==> src/rtl/systolic_tile_seq_if.sv <==
// Sequencer-side bundle: start/k_len request, status pulses, tile-buffer read ports and array edge feeds.
// Pure wiring, no latency of its own.
// master = sequencer (drives reads, feeds, status); slave = buffer/array/host side.
interface systolic_tile_seq_if #(
    parameter int N          = 4,
    parameter int DATA_WIDTH = 16,
    parameter int K_MAX      = 64,
    parameter int KW         = $clog2(K_MAX + 1),
    parameter int AW         = $clog2(K_MAX)
);
    logic                    start;
    logic [KW-1:0]           k_len;
    logic                    busy;
    logic                    done;
    logic                    res_valid;
    logic                    pe_clr;
    logic                    a_rd_en;
    logic [AW-1:0]           a_rd_addr;
    logic [N*DATA_WIDTH-1:0] a_rd_data;
    logic                    b_rd_en;
    logic [AW-1:0]           b_rd_addr;
    logic [N*DATA_WIDTH-1:0] b_rd_data;
    logic [N*DATA_WIDTH-1:0] a_feed;
    logic [N*DATA_WIDTH-1:0] b_feed;

    modport master (
        input  start, k_len, a_rd_data, b_rd_data,
        output busy, done, res_valid, pe_clr,
               a_rd_en, a_rd_addr, b_rd_en, b_rd_addr, a_feed, b_feed
    );

    modport slave (
        output start, k_len, a_rd_data, b_rd_data,
        input  busy, done, res_valid, pe_clr,
               a_rd_en, a_rd_addr, b_rd_en, b_rd_addr, a_feed, b_feed
    );
endinterface

==> src/rtl/systolic_tile_seq.sv <==
// Sequencer for an N x N output-stationary systolic tile: clear, stream K A-columns/B-rows with diagonal skew, drain, done.
// Latency: done/res_valid 1+k_eff+2N+1 cycles after an accepted start (2 cycles when k_eff=0).
// No backpressure: start is taken only in IDLE, ignored otherwise. Optional SEQ_PERF_CNT_EN adds perf counters.
module systolic_tile_seq #(
    parameter int N          = 4,
    parameter int DATA_WIDTH = 16,
    parameter int K_MAX      = 64,
    parameter int KW         = $clog2(K_MAX + 1),
    parameter int AW         = $clog2(K_MAX)
) (
    input  logic clk,
    input  logic rst_n,
    systolic_tile_seq_if.master bus
`ifdef SEQ_PERF_CNT_EN
    ,
    output logic [31:0] perf_tiles,
    output logic [31:0] perf_busy_cyc
`endif
);
    localparam int DCW = (2 * N > 1) ? $clog2(2 * N) : 1;

    typedef enum logic [2:0] {S_IDLE, S_CLEAR, S_FEED, S_DRAIN, S_DONE} state_e;

    state_e          state_q, state_d;
    logic [KW-1:0]   k_eff_q, k_eff_d;
    logic [AW-1:0]   addr_q,  addr_d;
    logic [DCW-1:0]  drain_q, drain_d;
    logic            rd_en_q;

    // State and counter registers
    always_ff @(posedge clk or negedge rst_n) begin
        if (!rst_n) begin
            state_q <= S_IDLE;
            k_eff_q <= '0;
            addr_q  <= '0;
            drain_q <= '0;
            rd_en_q <= 1'b0;
        end else begin
            state_q <= state_d;
            k_eff_q <= k_eff_d;
            addr_q  <= addr_d;
            drain_q <= drain_d;
            rd_en_q <= (state_q == S_FEED);
        end
    end

    // Next-state logic; the drain counter runs 2N-1..0 so DONE lands the cycle all psums are final
    always_comb begin
        state_d = state_q;
        k_eff_d = k_eff_q;
        addr_d  = addr_q;
        drain_d = drain_q;
        case (state_q)
            S_IDLE: begin
                if (bus.start) begin
                    state_d = S_CLEAR;
                    k_eff_d = (bus.k_len > KW'(K_MAX)) ? KW'(K_MAX) : bus.k_len;
                end
            end
            S_CLEAR: begin
                addr_d  = '0;
                drain_d = DCW'(2 * N - 1);
                state_d = (k_eff_q == '0) ? S_DONE : S_FEED;
            end
            S_FEED: begin
                if (KW'(addr_q) == k_eff_q - KW'(1)) begin
                    state_d = S_DRAIN;
                end else begin
                    addr_d = addr_q + 1'b1;
                end
            end
            S_DRAIN: begin
                if (drain_q == '0) begin
                    state_d = S_DONE;
                end else begin
                    drain_d = drain_q - 1'b1;
                end
            end
            S_DONE: state_d = S_IDLE;
            default: state_d = S_IDLE;
        endcase
    end

    assign bus.busy      = (state_q != S_IDLE);
    assign bus.done      = (state_q == S_DONE);
    assign bus.res_valid = (state_q == S_DONE);
    assign bus.pe_clr    = (state_q == S_CLEAR);
    assign bus.a_rd_en   = (state_q == S_FEED);
    assign bus.b_rd_en   = (state_q == S_FEED);
    assign bus.a_rd_addr = addr_q;
    assign bus.b_rd_addr = addr_q;

    // Lane i sees buffer data (gated by last cycle's read enable) through i extra register stages.
    // The buffer's own read register is lane 0's single stage.
    for (genvar i = 0; i < N; i++) begin : g_lane
        logic [DATA_WIDTH-1:0] a_in, b_in;
        assign a_in = rd_en_q ? bus.a_rd_data[i*DATA_WIDTH +: DATA_WIDTH] : '0;
        assign b_in = rd_en_q ? bus.b_rd_data[i*DATA_WIDTH +: DATA_WIDTH] : '0;
        if (i == 0) begin : g_direct
            assign bus.a_feed[0 +: DATA_WIDTH] = a_in;
            assign bus.b_feed[0 +: DATA_WIDTH] = b_in;
        end else begin : g_chain
            logic [DATA_WIDTH-1:0] a_sr_q [i];
            logic [DATA_WIDTH-1:0] b_sr_q [i];
            // Skew shift chain, flushed on the clear cycle
            always_ff @(posedge clk or negedge rst_n) begin
                if (!rst_n) begin
                    for (int s = 0; s < i; s++) begin
                        a_sr_q[s] <= '0;
                        b_sr_q[s] <= '0;
                    end
                end else if (state_q == S_CLEAR) begin
                    for (int s = 0; s < i; s++) begin
                        a_sr_q[s] <= '0;
                        b_sr_q[s] <= '0;
                    end
                end else begin
                    a_sr_q[0] <= a_in;
                    b_sr_q[0] <= b_in;
                    for (int s = 1; s < i; s++) begin
                        a_sr_q[s] <= a_sr_q[s-1];
                        b_sr_q[s] <= b_sr_q[s-1];
                    end
                end
            end
            assign bus.a_feed[i*DATA_WIDTH +: DATA_WIDTH] = a_sr_q[i-1];
            assign bus.b_feed[i*DATA_WIDTH +: DATA_WIDTH] = b_sr_q[i-1];
        end
    end

`ifdef SEQ_PERF_CNT_EN
    logic [31:0] perf_tiles_q, perf_busy_cyc_q;

    // Saturating tile and busy-cycle counters, cleared only by reset
    always_ff @(posedge clk or negedge rst_n) begin
        if (!rst_n) begin
            perf_tiles_q    <= '0;
            perf_busy_cyc_q <= '0;
        end else begin
            if (state_q == S_DONE && perf_tiles_q != '1) begin
                perf_tiles_q <= perf_tiles_q + 32'd1;
            end
            if (state_q != S_IDLE && perf_busy_cyc_q != '1) begin
                perf_busy_cyc_q <= perf_busy_cyc_q + 32'd1;
            end
        end
    end

    assign perf_tiles    = perf_tiles_q;
    assign perf_busy_cyc = perf_busy_cyc_q;
`endif
endmodule

==> src/flat_wrapper.sv <==
// flat-port wrapper written by rule: the top's interface ports become plain ports
module systolic_tile_seq_flat 
#(
    parameter int N          = 4,
    parameter int DATA_WIDTH = 16,
    parameter int K_MAX      = 64,
    parameter int KW         = $clog2(K_MAX + 1),
    parameter int AW         = $clog2(K_MAX)
)
  (clk, rst_n, bus_start, bus_k_len, bus_a_rd_data, bus_b_rd_data, bus_busy, bus_done, bus_res_valid, bus_pe_clr, bus_a_rd_en, bus_a_rd_addr, bus_b_rd_en, bus_b_rd_addr, bus_a_feed, bus_b_feed);
  systolic_tile_seq_if #(.N(N), .DATA_WIDTH(DATA_WIDTH), .K_MAX(K_MAX), .KW(KW), .AW(AW)) bus_i ();
  input  logic clk;
  input  logic rst_n;
  input wire logic [$bits(bus_i.start)-1:0] bus_start;
  input wire logic [$bits(bus_i.k_len)-1:0] bus_k_len;
  input wire logic [$bits(bus_i.a_rd_data)-1:0] bus_a_rd_data;
  input wire logic [$bits(bus_i.b_rd_data)-1:0] bus_b_rd_data;
  output wire logic [$bits(bus_i.busy)-1:0] bus_busy;
  output wire logic [$bits(bus_i.done)-1:0] bus_done;
  output wire logic [$bits(bus_i.res_valid)-1:0] bus_res_valid;
  output wire logic [$bits(bus_i.pe_clr)-1:0] bus_pe_clr;
  output wire logic [$bits(bus_i.a_rd_en)-1:0] bus_a_rd_en;
  output wire logic [$bits(bus_i.a_rd_addr)-1:0] bus_a_rd_addr;
  output wire logic [$bits(bus_i.b_rd_en)-1:0] bus_b_rd_en;
  output wire logic [$bits(bus_i.b_rd_addr)-1:0] bus_b_rd_addr;
  output wire logic [$bits(bus_i.a_feed)-1:0] bus_a_feed;
  output wire logic [$bits(bus_i.b_feed)-1:0] bus_b_feed;
  assign bus_i.start = bus_start;
  assign bus_i.k_len = bus_k_len;
  assign bus_i.a_rd_data = bus_a_rd_data;
  assign bus_i.b_rd_data = bus_b_rd_data;
  assign bus_busy = bus_i.busy;
  assign bus_done = bus_i.done;
  assign bus_res_valid = bus_i.res_valid;
  assign bus_pe_clr = bus_i.pe_clr;
  assign bus_a_rd_en = bus_i.a_rd_en;
  assign bus_a_rd_addr = bus_i.a_rd_addr;
  assign bus_b_rd_en = bus_i.b_rd_en;
  assign bus_b_rd_addr = bus_i.b_rd_addr;
  assign bus_a_feed = bus_i.a_feed;
  assign bus_b_feed = bus_i.b_feed;
  systolic_tile_seq #(.N(N), .DATA_WIDTH(DATA_WIDTH), .K_MAX(K_MAX), .KW(KW), .AW(AW)) u_core (.clk(clk), .rst_n(rst_n), .bus(bus_i));
endmodule
==> config.mk <==
export PLATFORM = asap7
export DESIGN_NAME = systolic_tile_seq_flat
export DESIGN_NICKNAME = d
export VERILOG_FILES = /design/src/rtl/systolic_tile_seq_if.sv /design/src/rtl/systolic_tile_seq.sv /design/src/flat_wrapper.sv
export SDC_FILE = /design/constraint.sdc
export NUM_CORES = 1
export LEC_CHECK = 0
export BUFFER_PORTS_ARGS = -buffer_cell BUFx2_ASAP7_75t_R
export CAP_MARGIN = 20
export CORE_MARGIN = 1.2
export CORE_UTILIZATION = 40
export CORNER = TC
export CTS_CLUSTER_SIZE = 10
export DETAILED_ROUTE_END_ITERATION = 10
export PLACE_DENSITY = 0.65
export SYNTH_ARGS = -nofsm -noshare
export SYNTH_HDL_FRONTEND = slang
export SYNTH_SLANG_ARGS = --single-unit
==> constraint.sdc <==
# times in ps, capacitances in fF
create_clock -name clk -period 888 [get_ports clk]
set_input_delay 177.6 -clock clk [delete_from_list [all_inputs] [get_ports clk]]
set_output_delay 177.6 -clock clk [all_outputs]
set_load 5 [all_outputs]
==> impl_metrics.toml, run 1 <==
[floorplanning]
io_pins = 284
die-area_um2 = 394
core_region_area_um2 = 300
die_y_um = 19.8
start_util_pct = 40.5
rows = 64
die_w_um = 19.8

[power]
power_density_nw_per_um2 = 6180
p_leak_nw = 94.8
ir_worst_vdd_mv = 1.47

[placed_design]
dpl.hpwl_um = 1680
io_buffers = 283
gp_congestion = 0.571
dp.cells = 1266

[worst_setup_path]
r2r_cells = 5
cp_max_fo = 45
criticalPathCategory = "flop to output port"
arrival_ps = 431
worstPathRequired_ps = 710
rr_startpoint = "u_core.state_q[1]"
critical_path.startpoint = "u_core.state_q[1]"
cp-start-kind = "flop"
endpoint_kind = "output port"

[clocking]
cts_inserted_buffers = 26
cts_resized = 0
cts.reportedPaths.clkPinSlew_ps = 15
cts_sinks = 212
clock-root-buffer = "BUFx4"
cts_tree = "built"
clockBufferDepth = 3
htreeDepth = 1
worstSkewPairLatency_ps = 97
hold_buffers = 0
postCtsSetupRepairBufs = 0

[layout]
diodes = 0
layout_commonest_cell = "BUFx2"
final_cells = 1304
syn_to_final_growth_pct = 26.2
final_cell_mix = "BUFx2, DFFASRHQNx1, TIEHIx1"
final_nets = 1304
drive_gt1_share_pct = 32.6

[sta]
setup_viol = 0
setup_tns_ps = 0
hold_viol_final = 0
timing.final.crit_period_ps = 609
fin_skew_ps = 8.84
tightestPinTransition_ps = 250
timing.final.crit_share_pct = 68.5
fmax_ghz = 1.64
slew_viol_final = 0
rsz0062_at_grt = "no"
max_slew_margin_pct = 21.9

[route]
wire_per_inst_um = 1.76
drc = 0
via_per_inst = 5.63
ant_nets = 0
num_vias = 7341
drtPass1Iterations = 3
drtIter0Drc = 169
wirelength_um = 2290

[hold_path]
hold_path_class = "flop to flop"
hp-start = "u_core.g_lane[3].g_chain.a_sr_q[27]"
whs_path_depth = 1

[synthesis]
yosysWarnings = 1
synth_top_area_share_pct = 66.0
synthDistinctLibCells = 28
yosys-top-cells-area = "DFFASRHQNx1, AND3x1, NOR2x1, BUFx2, INVx1"
ys_ff_latch = 212
syn_area_per_cell_um2 = 0.163
netlist_instances = 748
synth.largest_area_cell = "DFFASRHQNx1"
ys_seq_area_share_pct = 66.0
synth_area_um2 = 122

[grt]
grtUsageTotal_pct = 7.02
overflow = 0
grt_pass1_wl_um = 3580
first_global_vias = 7313
grt_max_degree = 87

[status]
outcome = "finished clean"

[job]
cap_violations = 0
worst paths after layout:
path,endpoint,slack [ps]
worst max-delay path,bus_pe_clr,279
worst max register to register,u_core.g_lane[3].g_chain.b_sr_q[29],404
min in group asynchronous,u_core.g_lane[1].g_chain.b_sr_q[8],77
worst min register to register,u_core.bus.a_feed[59],46
max in group asynchronous,u_core.g_lane[3].g_chain.a_sr_q[27],589
worst min-delay path,u_core.bus.a_feed[59],46
kinds of logic (layout without fill, tap and decap cells):
family / Yosys count / count (layout) / synth area share, %
flops: 212 / 212 / 66.0
xor+xnor: 7 / 7 / 0.934
other cells: 1 / 212 / 0.0359
buf+inv: 228 / 445 / 10.8
simple gates: 267 / 267 / 19.3
compound gates: 33 / 33 / 2.87
metrics by stage:
step / power (mW) / cell area [um2] / utilization [%] / hold slack, ps / setup slack, ps
4_1_cts: 0.958 / 154 / 51.1 / 45.5 / 267
2_1_floorplan: 0.688 / 131 / - / 53.1 / 467
3_5_place_dp: 0.750 / 148 / 49.3 / 53.4 / 374
3_3_place_gp: 0.746 / 148 / 49.3 / 53.1 / 377
5_1_grt: 0.988 / 154 / 51.1 / 46.4 / 245
6_report: 0.949 / 154 / 51.1 / 45.7 / 279
routing by layer:
| metal | global-route usage [%] | vias up | share of wire [%] | wire, um |
|---|---|---|---|---|
| M7 | 0 | - | 0 | 0 |
| M6 | 0 | 0 | 0 | 0 |
| M5 | 3.47 | 0 | 7.9 | 182 |
| M4 | 4.65 | 162 | 15 | 351 |
| M3 | 13.6 | 450 | 46 | 1050 |
| M2 | 13.2 | 3911 | 31 | 713 |
| M1 | - | 2818 | - | - |
flip-flops by register name, indices dropped and copies added (netlist names):
| name | count |
|---|---|
| u_core.bus.a_feed | 32 |
| u_core.g_lane.g_chain.a_sr_q | 64 |
| u_core.bus.a_rd_addr | 6 |
| u_core.drain_q | 3 |
| u_core.bus.b_feed | 32 |
| u_core.k_eff_q | 7 |
| u_core.state_q | 3 |
| u_core.rd_en_q | 1 |
| u_core.g_lane.g_chain.b_sr_q | 64 |
cell usage after synthesis:
cell / n
AO21x1: 16
INVx1: 118
TIEHIx1: 1
INVx2: 1
AND4x2: 1
AO22x2: 1
NOR2x1: 100
OR3x1: 6
AND3x1: 112
NAND2x1: 5
AND4x1: 1
AO21x2: 1
AND2x2: 39
NAND3x1: 1
AO22x1: 3
BUFx3: 1
XNOR2x2: 5
AOI211x1: 2
XOR2x2: 1
DFFASRHQNx1: 212
BUFx2: 108
AO32x1: 4
OR2x2: 1
NOR3x1: 1
XNOR2x1: 1
AOI21x1: 1
OA21x2: 4
OA211x2: 1
area by class of cell:
class | count | area [um2]
multi-input combinational | 307 | 28.2
sequential | 212 | 80.4
fill | 1601 | 147
tie | 212 | 9.27
inverter | 119 | 5.29
tap | 128 | 3.73
clock buffer | 37 | 5.57
timing repair buffer | 288 | 21.1
clock inverter | 1 | 0.0729
where the power goes:
| part | total (mW) | internal (mW) | switching (mW) |
|---|---|---|---|
| combinational | 0.387 | 0.145 | 0.242 |
| sequential | 0.354 | 0.318 | 0.0356 |
| clock | 0.208 | 0.117 | 0.0913 |
critical path, stage by stage (launching register included):
cell and delay (ps):
DFFASRHQNx1 78, INVx1 26, OR3x1 84, INVx4 82, BUFx2 56
No activity file was read; power rests on OpenSTA's default activity.
==> inputs of run 2 (changes only) <==
clock period = 560 ps   (was 888 ps; I/O delays follow)
==> run 2 against run 1 <==
Effect of this change: sequential cell count stayed put; worst setup slack worse by 160 ps; count of clock-buffer cells in the layout stayed put; global-route usage hardly changed; utilization is 0.10 points higher; via count is 0.50% higher; total power is 59% higher; cell area is 0.20% higher; critical path depth is 1 lower; sequential power is 58% higher; wire length is 0.44% higher.
==> impl_metrics.toml, run 2 (same netlist as run 1, synthesis figures left out) <==
[layout]
layout_commonest_cell = "BUFx2"
utilization_pct = 51.2
final_cell_mix = "BUFx2, DFFASRHQNx1, TIEHIx1"
drive_gt1_share_pct = 32.6
reg_top3 = "u_core.g_lane.g_chain.a_sr_q: 64 flops, u_core.g_lane.g_chain.b_sr_q: 64 flops"
final_nets = 1305
syn_to_final_growth_pct = 26.4
fillers = 1603
diodes = 0

[floorplanning]
core_region_area_um2 = 300
rows = 64
io_pins = 284
die_y_um = 19.8
die-area_um2 = 394
start_util_pct = 40.5
die_w_um = 19.8

[sta]
timing.final.crit_period_ps = 439
rsz0062_at_grt = "no"
setup_viol = 0
tightestPinTransition_ps = 276
fmax_ghz = 2.28
hold_viol_final = 0
max_slew_margin_pct = 13.7
setup_tns_ps = 0
fin_skew_ps = 7.87
slew_viol_final = 0
timing.final.crit_share_pct = 78.3

[clocking]
postCtsSetupRepairBufs = 0
htreeDepth = 1
cts_tree = "built"
clockBufferDepth = 3
worstSkewPairLatency_ps = 96
cts_inserted_buffers = 26
clock-root-buffer = "BUFx4"
cts_resized = 0
cts_sinks = 212
hold_buffers = 0
cts.reportedPaths.clkPinSlew_ps = 15

[placed_design]
io_buffers = 283
dpl.hpwl_um = 1670
gp_congestion = 0.594

[route]
drtPass1Iterations = 2
num_vias = 7378
via_per_inst = 5.65
drtIter0Drc = 128
wirelength_um = 2300
wire_per_inst_um = 1.76
ant_nets = 0
drc = 0

[grt]
first_global_vias = 7264
grt_max_degree = 105
grtUsageTotal_pct = 7.06
grt_pass1_wl_um = 3600
overflow = 0

[worst_setup_path]
cp-start-kind = "flop"
worstPathRequired_ps = 448
cp_max_fo = 77
rrSetupSlack_ps = 235
critical_path.startpoint = "u_core.rd_en_q"
criticalPathCategory = "flop to output port"
arrival_ps = 327
endpoint_kind = "output port"
rr_startpoint = "u_core.rd_en_q"

[power]
power_density_nw_per_um2 = 9790
ir_worst_vdd_mv = 3.81
finalPower_mw = 1.51
p_leak_nw = 95.4

[job]
cap_violations = 0

[status]
outcome = "finished clean"

[hold_path]
hold_path_class = "input port to asynchronous set/reset pin"
## run 2: routing by layer
metal	share of wire, %	wire [um]	track usage [%]
M7	0	0	0
M6	0	0	0
M5	7.6	176	3.30
M4	15	353	4.56
M3	45	1030	13.5
M2	32	738	13.8
## run 2: path summary, 6_finish.rpt
check / cells after the start / to
hold reg to reg: 1 / u_core.bus.a_feed[63]
setup / recovery: 3 / bus_b_feed[6]
hold / removal: 1 / u_core.g_lane[1].g_chain.b_sr_q[8]
setup reg to reg: 3 / u_core.g_lane[1].g_chain.b_sr_q[12]
max in group asynchronous: 2 / u_core.g_lane[3].g_chain.a_sr_q[28]
min in group clk: 2 / u_core.g_lane[3].g_chain.b_sr_q[43]
## run 2: area by class of cell
cell class	count	area, um2	share of cell area [%]
tie	212	9.27	6.02
multi-input combinational	307	28.2	18.3
clock buffer	37	5.54	3.60
clock inverter	1	0.0875	0.0568
timing repair buffer	289	21.5	13.9
sequential	212	80.4	52.2
tap	128	3.73	2.42
inverter	119	5.29	3.44
## run 2: worst max-delay path, stage by stage (launching register included)
cell,delay [ps]
DFFASRHQNx1,64
INVx3,72
AND2x2,44
BUFx2,29
## run 2: stage by stage
stage | instances | hold slack (ps) | worst slack, ps | cell area [um2]
3_3_place_gp | 1267 | 53.1 | 230 | 148
6_report | 1305 | 15.8 | 121 | 154
4_1_cts | 1305 | 25.2 | 124 | 154
3_5_place_dp | 1267 | 53.4 | 227 | 148
2_1_floorplan | 959 | 53.1 | 205 | 131
5_1_grt | 1305 | 12.2 | 104 | 154
## run 2: where the power goes
part / switching, mW / internal (mW) / total, mW
logic: 0.385 / 0.232 / 0.617
clock network: 0.145 / 0.184 / 0.329
registers: 0.0567 / 0.504 / 0.561
total: 0.587 / 0.920 / 1.51
==> inputs of run 3 (changes only) <==
clock period = 459 ps   (was 560 ps; I/O delays follow)
==> run 3 against run 2 <==
Effect of this change: via count rose by 0.57%; sequential power rose by 22%; clock skew rose by 0.76 ps; register-to-register slack got worse by 100 ps; first-iteration DRC count rose by 22%; utilization rose by 0.35 points; worst setup slack got worse by 76 ps; combinational power rose by 23%; sequential share of layout area fell by 0.36 points; global-route usage rose by 0.10 points; worst hold slack got worse by 8.4 ps.
==> impl_metrics.toml, run 3 (same netlist as run 1, synthesis figures left out) <==
[power]
p_sw_uw = 719
finalPower_mw = 1.86
ir_worst_vdd_mv = 3.59
p_seq_share_pct = 36.8
cell_internal_pwr_mw = 1.14
clock_power_share_pct = 22.3
switching_share_pct = 38.7
power_density_nw_per_um2 = 12000
comb_power_share_pct = 40.8
p_leak_nw = 96.9

[sta]
rsz0062_at_grt = "no"
fmax_ghz = 2.42
tightestPinTransition_ps = 249
timing.hold.ws_ps = 7.38
slew_viol_final = 0
setup_tns_ps = 0
setup_viol = 0
hold_viol_final = 0
max_slew_margin_pct = 22.1
timing.final.crit_period_ps = 413
timing.final.crit_share_pct = 90.0
fin_skew_ps = 8.63

[placed_design]
dpl.hpwl_um = 1730
gp_congestion = 0.595
dpl_cell_area_um2 = 149
io_buffers = 283

[worst_setup_path]
worstPathRequired_ps = 367
endpoint_kind = "output port"
cp_max_fo = 16
arrival_ps = 321
r2r_cells = 4
cp-start-kind = "flop"
criticalPathCategory = "flop to output port"

[floorplanning]
die_y_um = 19.8
io_pins = 284
core_region_area_um2 = 300
die_w_um = 19.8
rows = 64
die-area_um2 = 394
start_util_pct = 40.5

[clocking]
cts_resized = 0
clockBufferDepth = 3
cts_inserted_buffers = 26
cts_tree = "built"
cts.reportedPaths.clkPinSlew_ps = 15
cts_sinks = 212
clock-root-buffer = "BUFx4"
worstSkewPairLatency_ps = 97
htreeDepth = 1

[layout]
final_nets = 1311
diodes = 0
drive_gt1_share_pct = 33.1
reg_top3 = "u_core.g_lane.g_chain.a_sr_q: 64 flops, u_core.g_lane.g_chain.b_sr_q: 64 flops"
syn_to_final_growth_pct = 27.3
final_area_um2 = 155
fillers = 1568
layout_commonest_cell = "BUFx2"
final_cell_mix = "BUFx2, DFFASRHQNx1, TIEHIx1"

[route]
drtPass1Iterations = 3
wirelength_um = 2350
wire_per_inst_um = 1.79
drtIter0Drc = 156
drc = 0
ant_nets = 0
via_per_inst = 5.65
num_vias = 7420

[grt]
grt_pass1_wl_um = 3660
first_global_vias = 7437
grt_max_degree = 105
overflow = 0
grtUsageTotal_pct = 7.17

[hold_path]
hold_path_class = "input port to asynchronous set/reset pin"

[status]
outcome = "finished clean"

[job]
cap_violations = 0
==> run 3: cell types whose count changed in the layout (fill, tap and decap cells not counted) <==
cell	before	now
BUFx6f	3	4
INVx4	2	1
BUFx2	289	292
BUFx24	0	1
BUFx3	3	7
==> run 3: final cells by class <==
cell class | instances | area [um2] | area share [%]
Clock buffer | 40 | 5.89 | 3.80
Timing Repair Buffer | 295 | 22.3 | 14.4
Sequential cell | 212 | 80.4 | 51.8
Tie cell | 212 | 9.27 | 5.98
Inverter | 119 | 5.29 | 3.41
Multi-Input combinational cell | 307 | 28.2 | 18.2
Tap cell | 128 | 3.73 | 2.41
==> run 3: stage by stage <==
step | utilization, % | cells | setup slack [ps]
after floorplan | - | 959 | 124
after global placement | 49.5 | 1271 | 154
after detailed placement | 49.5 | 1271 | 150
after CTS | 51.4 | 1312 | 44.6
after global routing | 51.6 | 1313 | 32.7
final | 51.6 | 1313 | 45.8
==> run 3: power by group through the flow <==
stage | clock, mW | sequential (mW) | combinational [mW]
floorplan | 0 | 0.684 | 0.647
global placement | 0 | 0.692 | 0.758
detailed placement | 0 | 0.695 | 0.763
CTS | 0.422 | 0.685 | 0.765
global route | 0.441 | 0.692 | 0.799
finish | 0.414 | 0.684 | 0.759
==> run 3: path summary, 6_finish.rpt <==
path                       slack (ps)                           startpoint                                  end
hold reg to reg                    47  u_core.g_lane[3].g_chain.b_sr_q[20]                u_core.bus.b_feed[52]
hold / removal                      7                                rst_n   u_core.g_lane[1].g_chain.b_sr_q[3]
setup / recovery                   46                    u_core.state_q[1]                          bus_a_rd_en
min in group clk                    9                    bus_b_rd_data[60]  u_core.g_lane[3].g_chain.b_sr_q[44]
setup reg to reg                  133                    u_core.state_q[1]  u_core.g_lane[3].g_chain.b_sr_q[36]
max in group asynchronous         280                                rst_n  u_core.g_lane[3].g_chain.a_sr_q[33]
==> run 3: layer usage <==
layer | up-vias | routed length, um | track usage [%]
M1 | 2833 | - | -
M2 | 3963 | 732 | 13.6
M3 | 454 | 1090 | 13.9
M4 | 170 | 346 | 4.63
M5 | 0 | 177 | 3.35
M6 | 0 | 0 | 0
M7 | - | 0 | 0
==> run 3: critical path: stages (launching register included) <==
cell         delay (ps)
DFFASRHQNx1          78
INVx1                26
AND3x1               71
BUFx2                47
==> run 3: repair_timing <==
item,CTS,global route
hold buffers,1,0
endpoints found under the setup margin,0,0
endpoints found under the hold margin,2,0
setup buffers,0,0
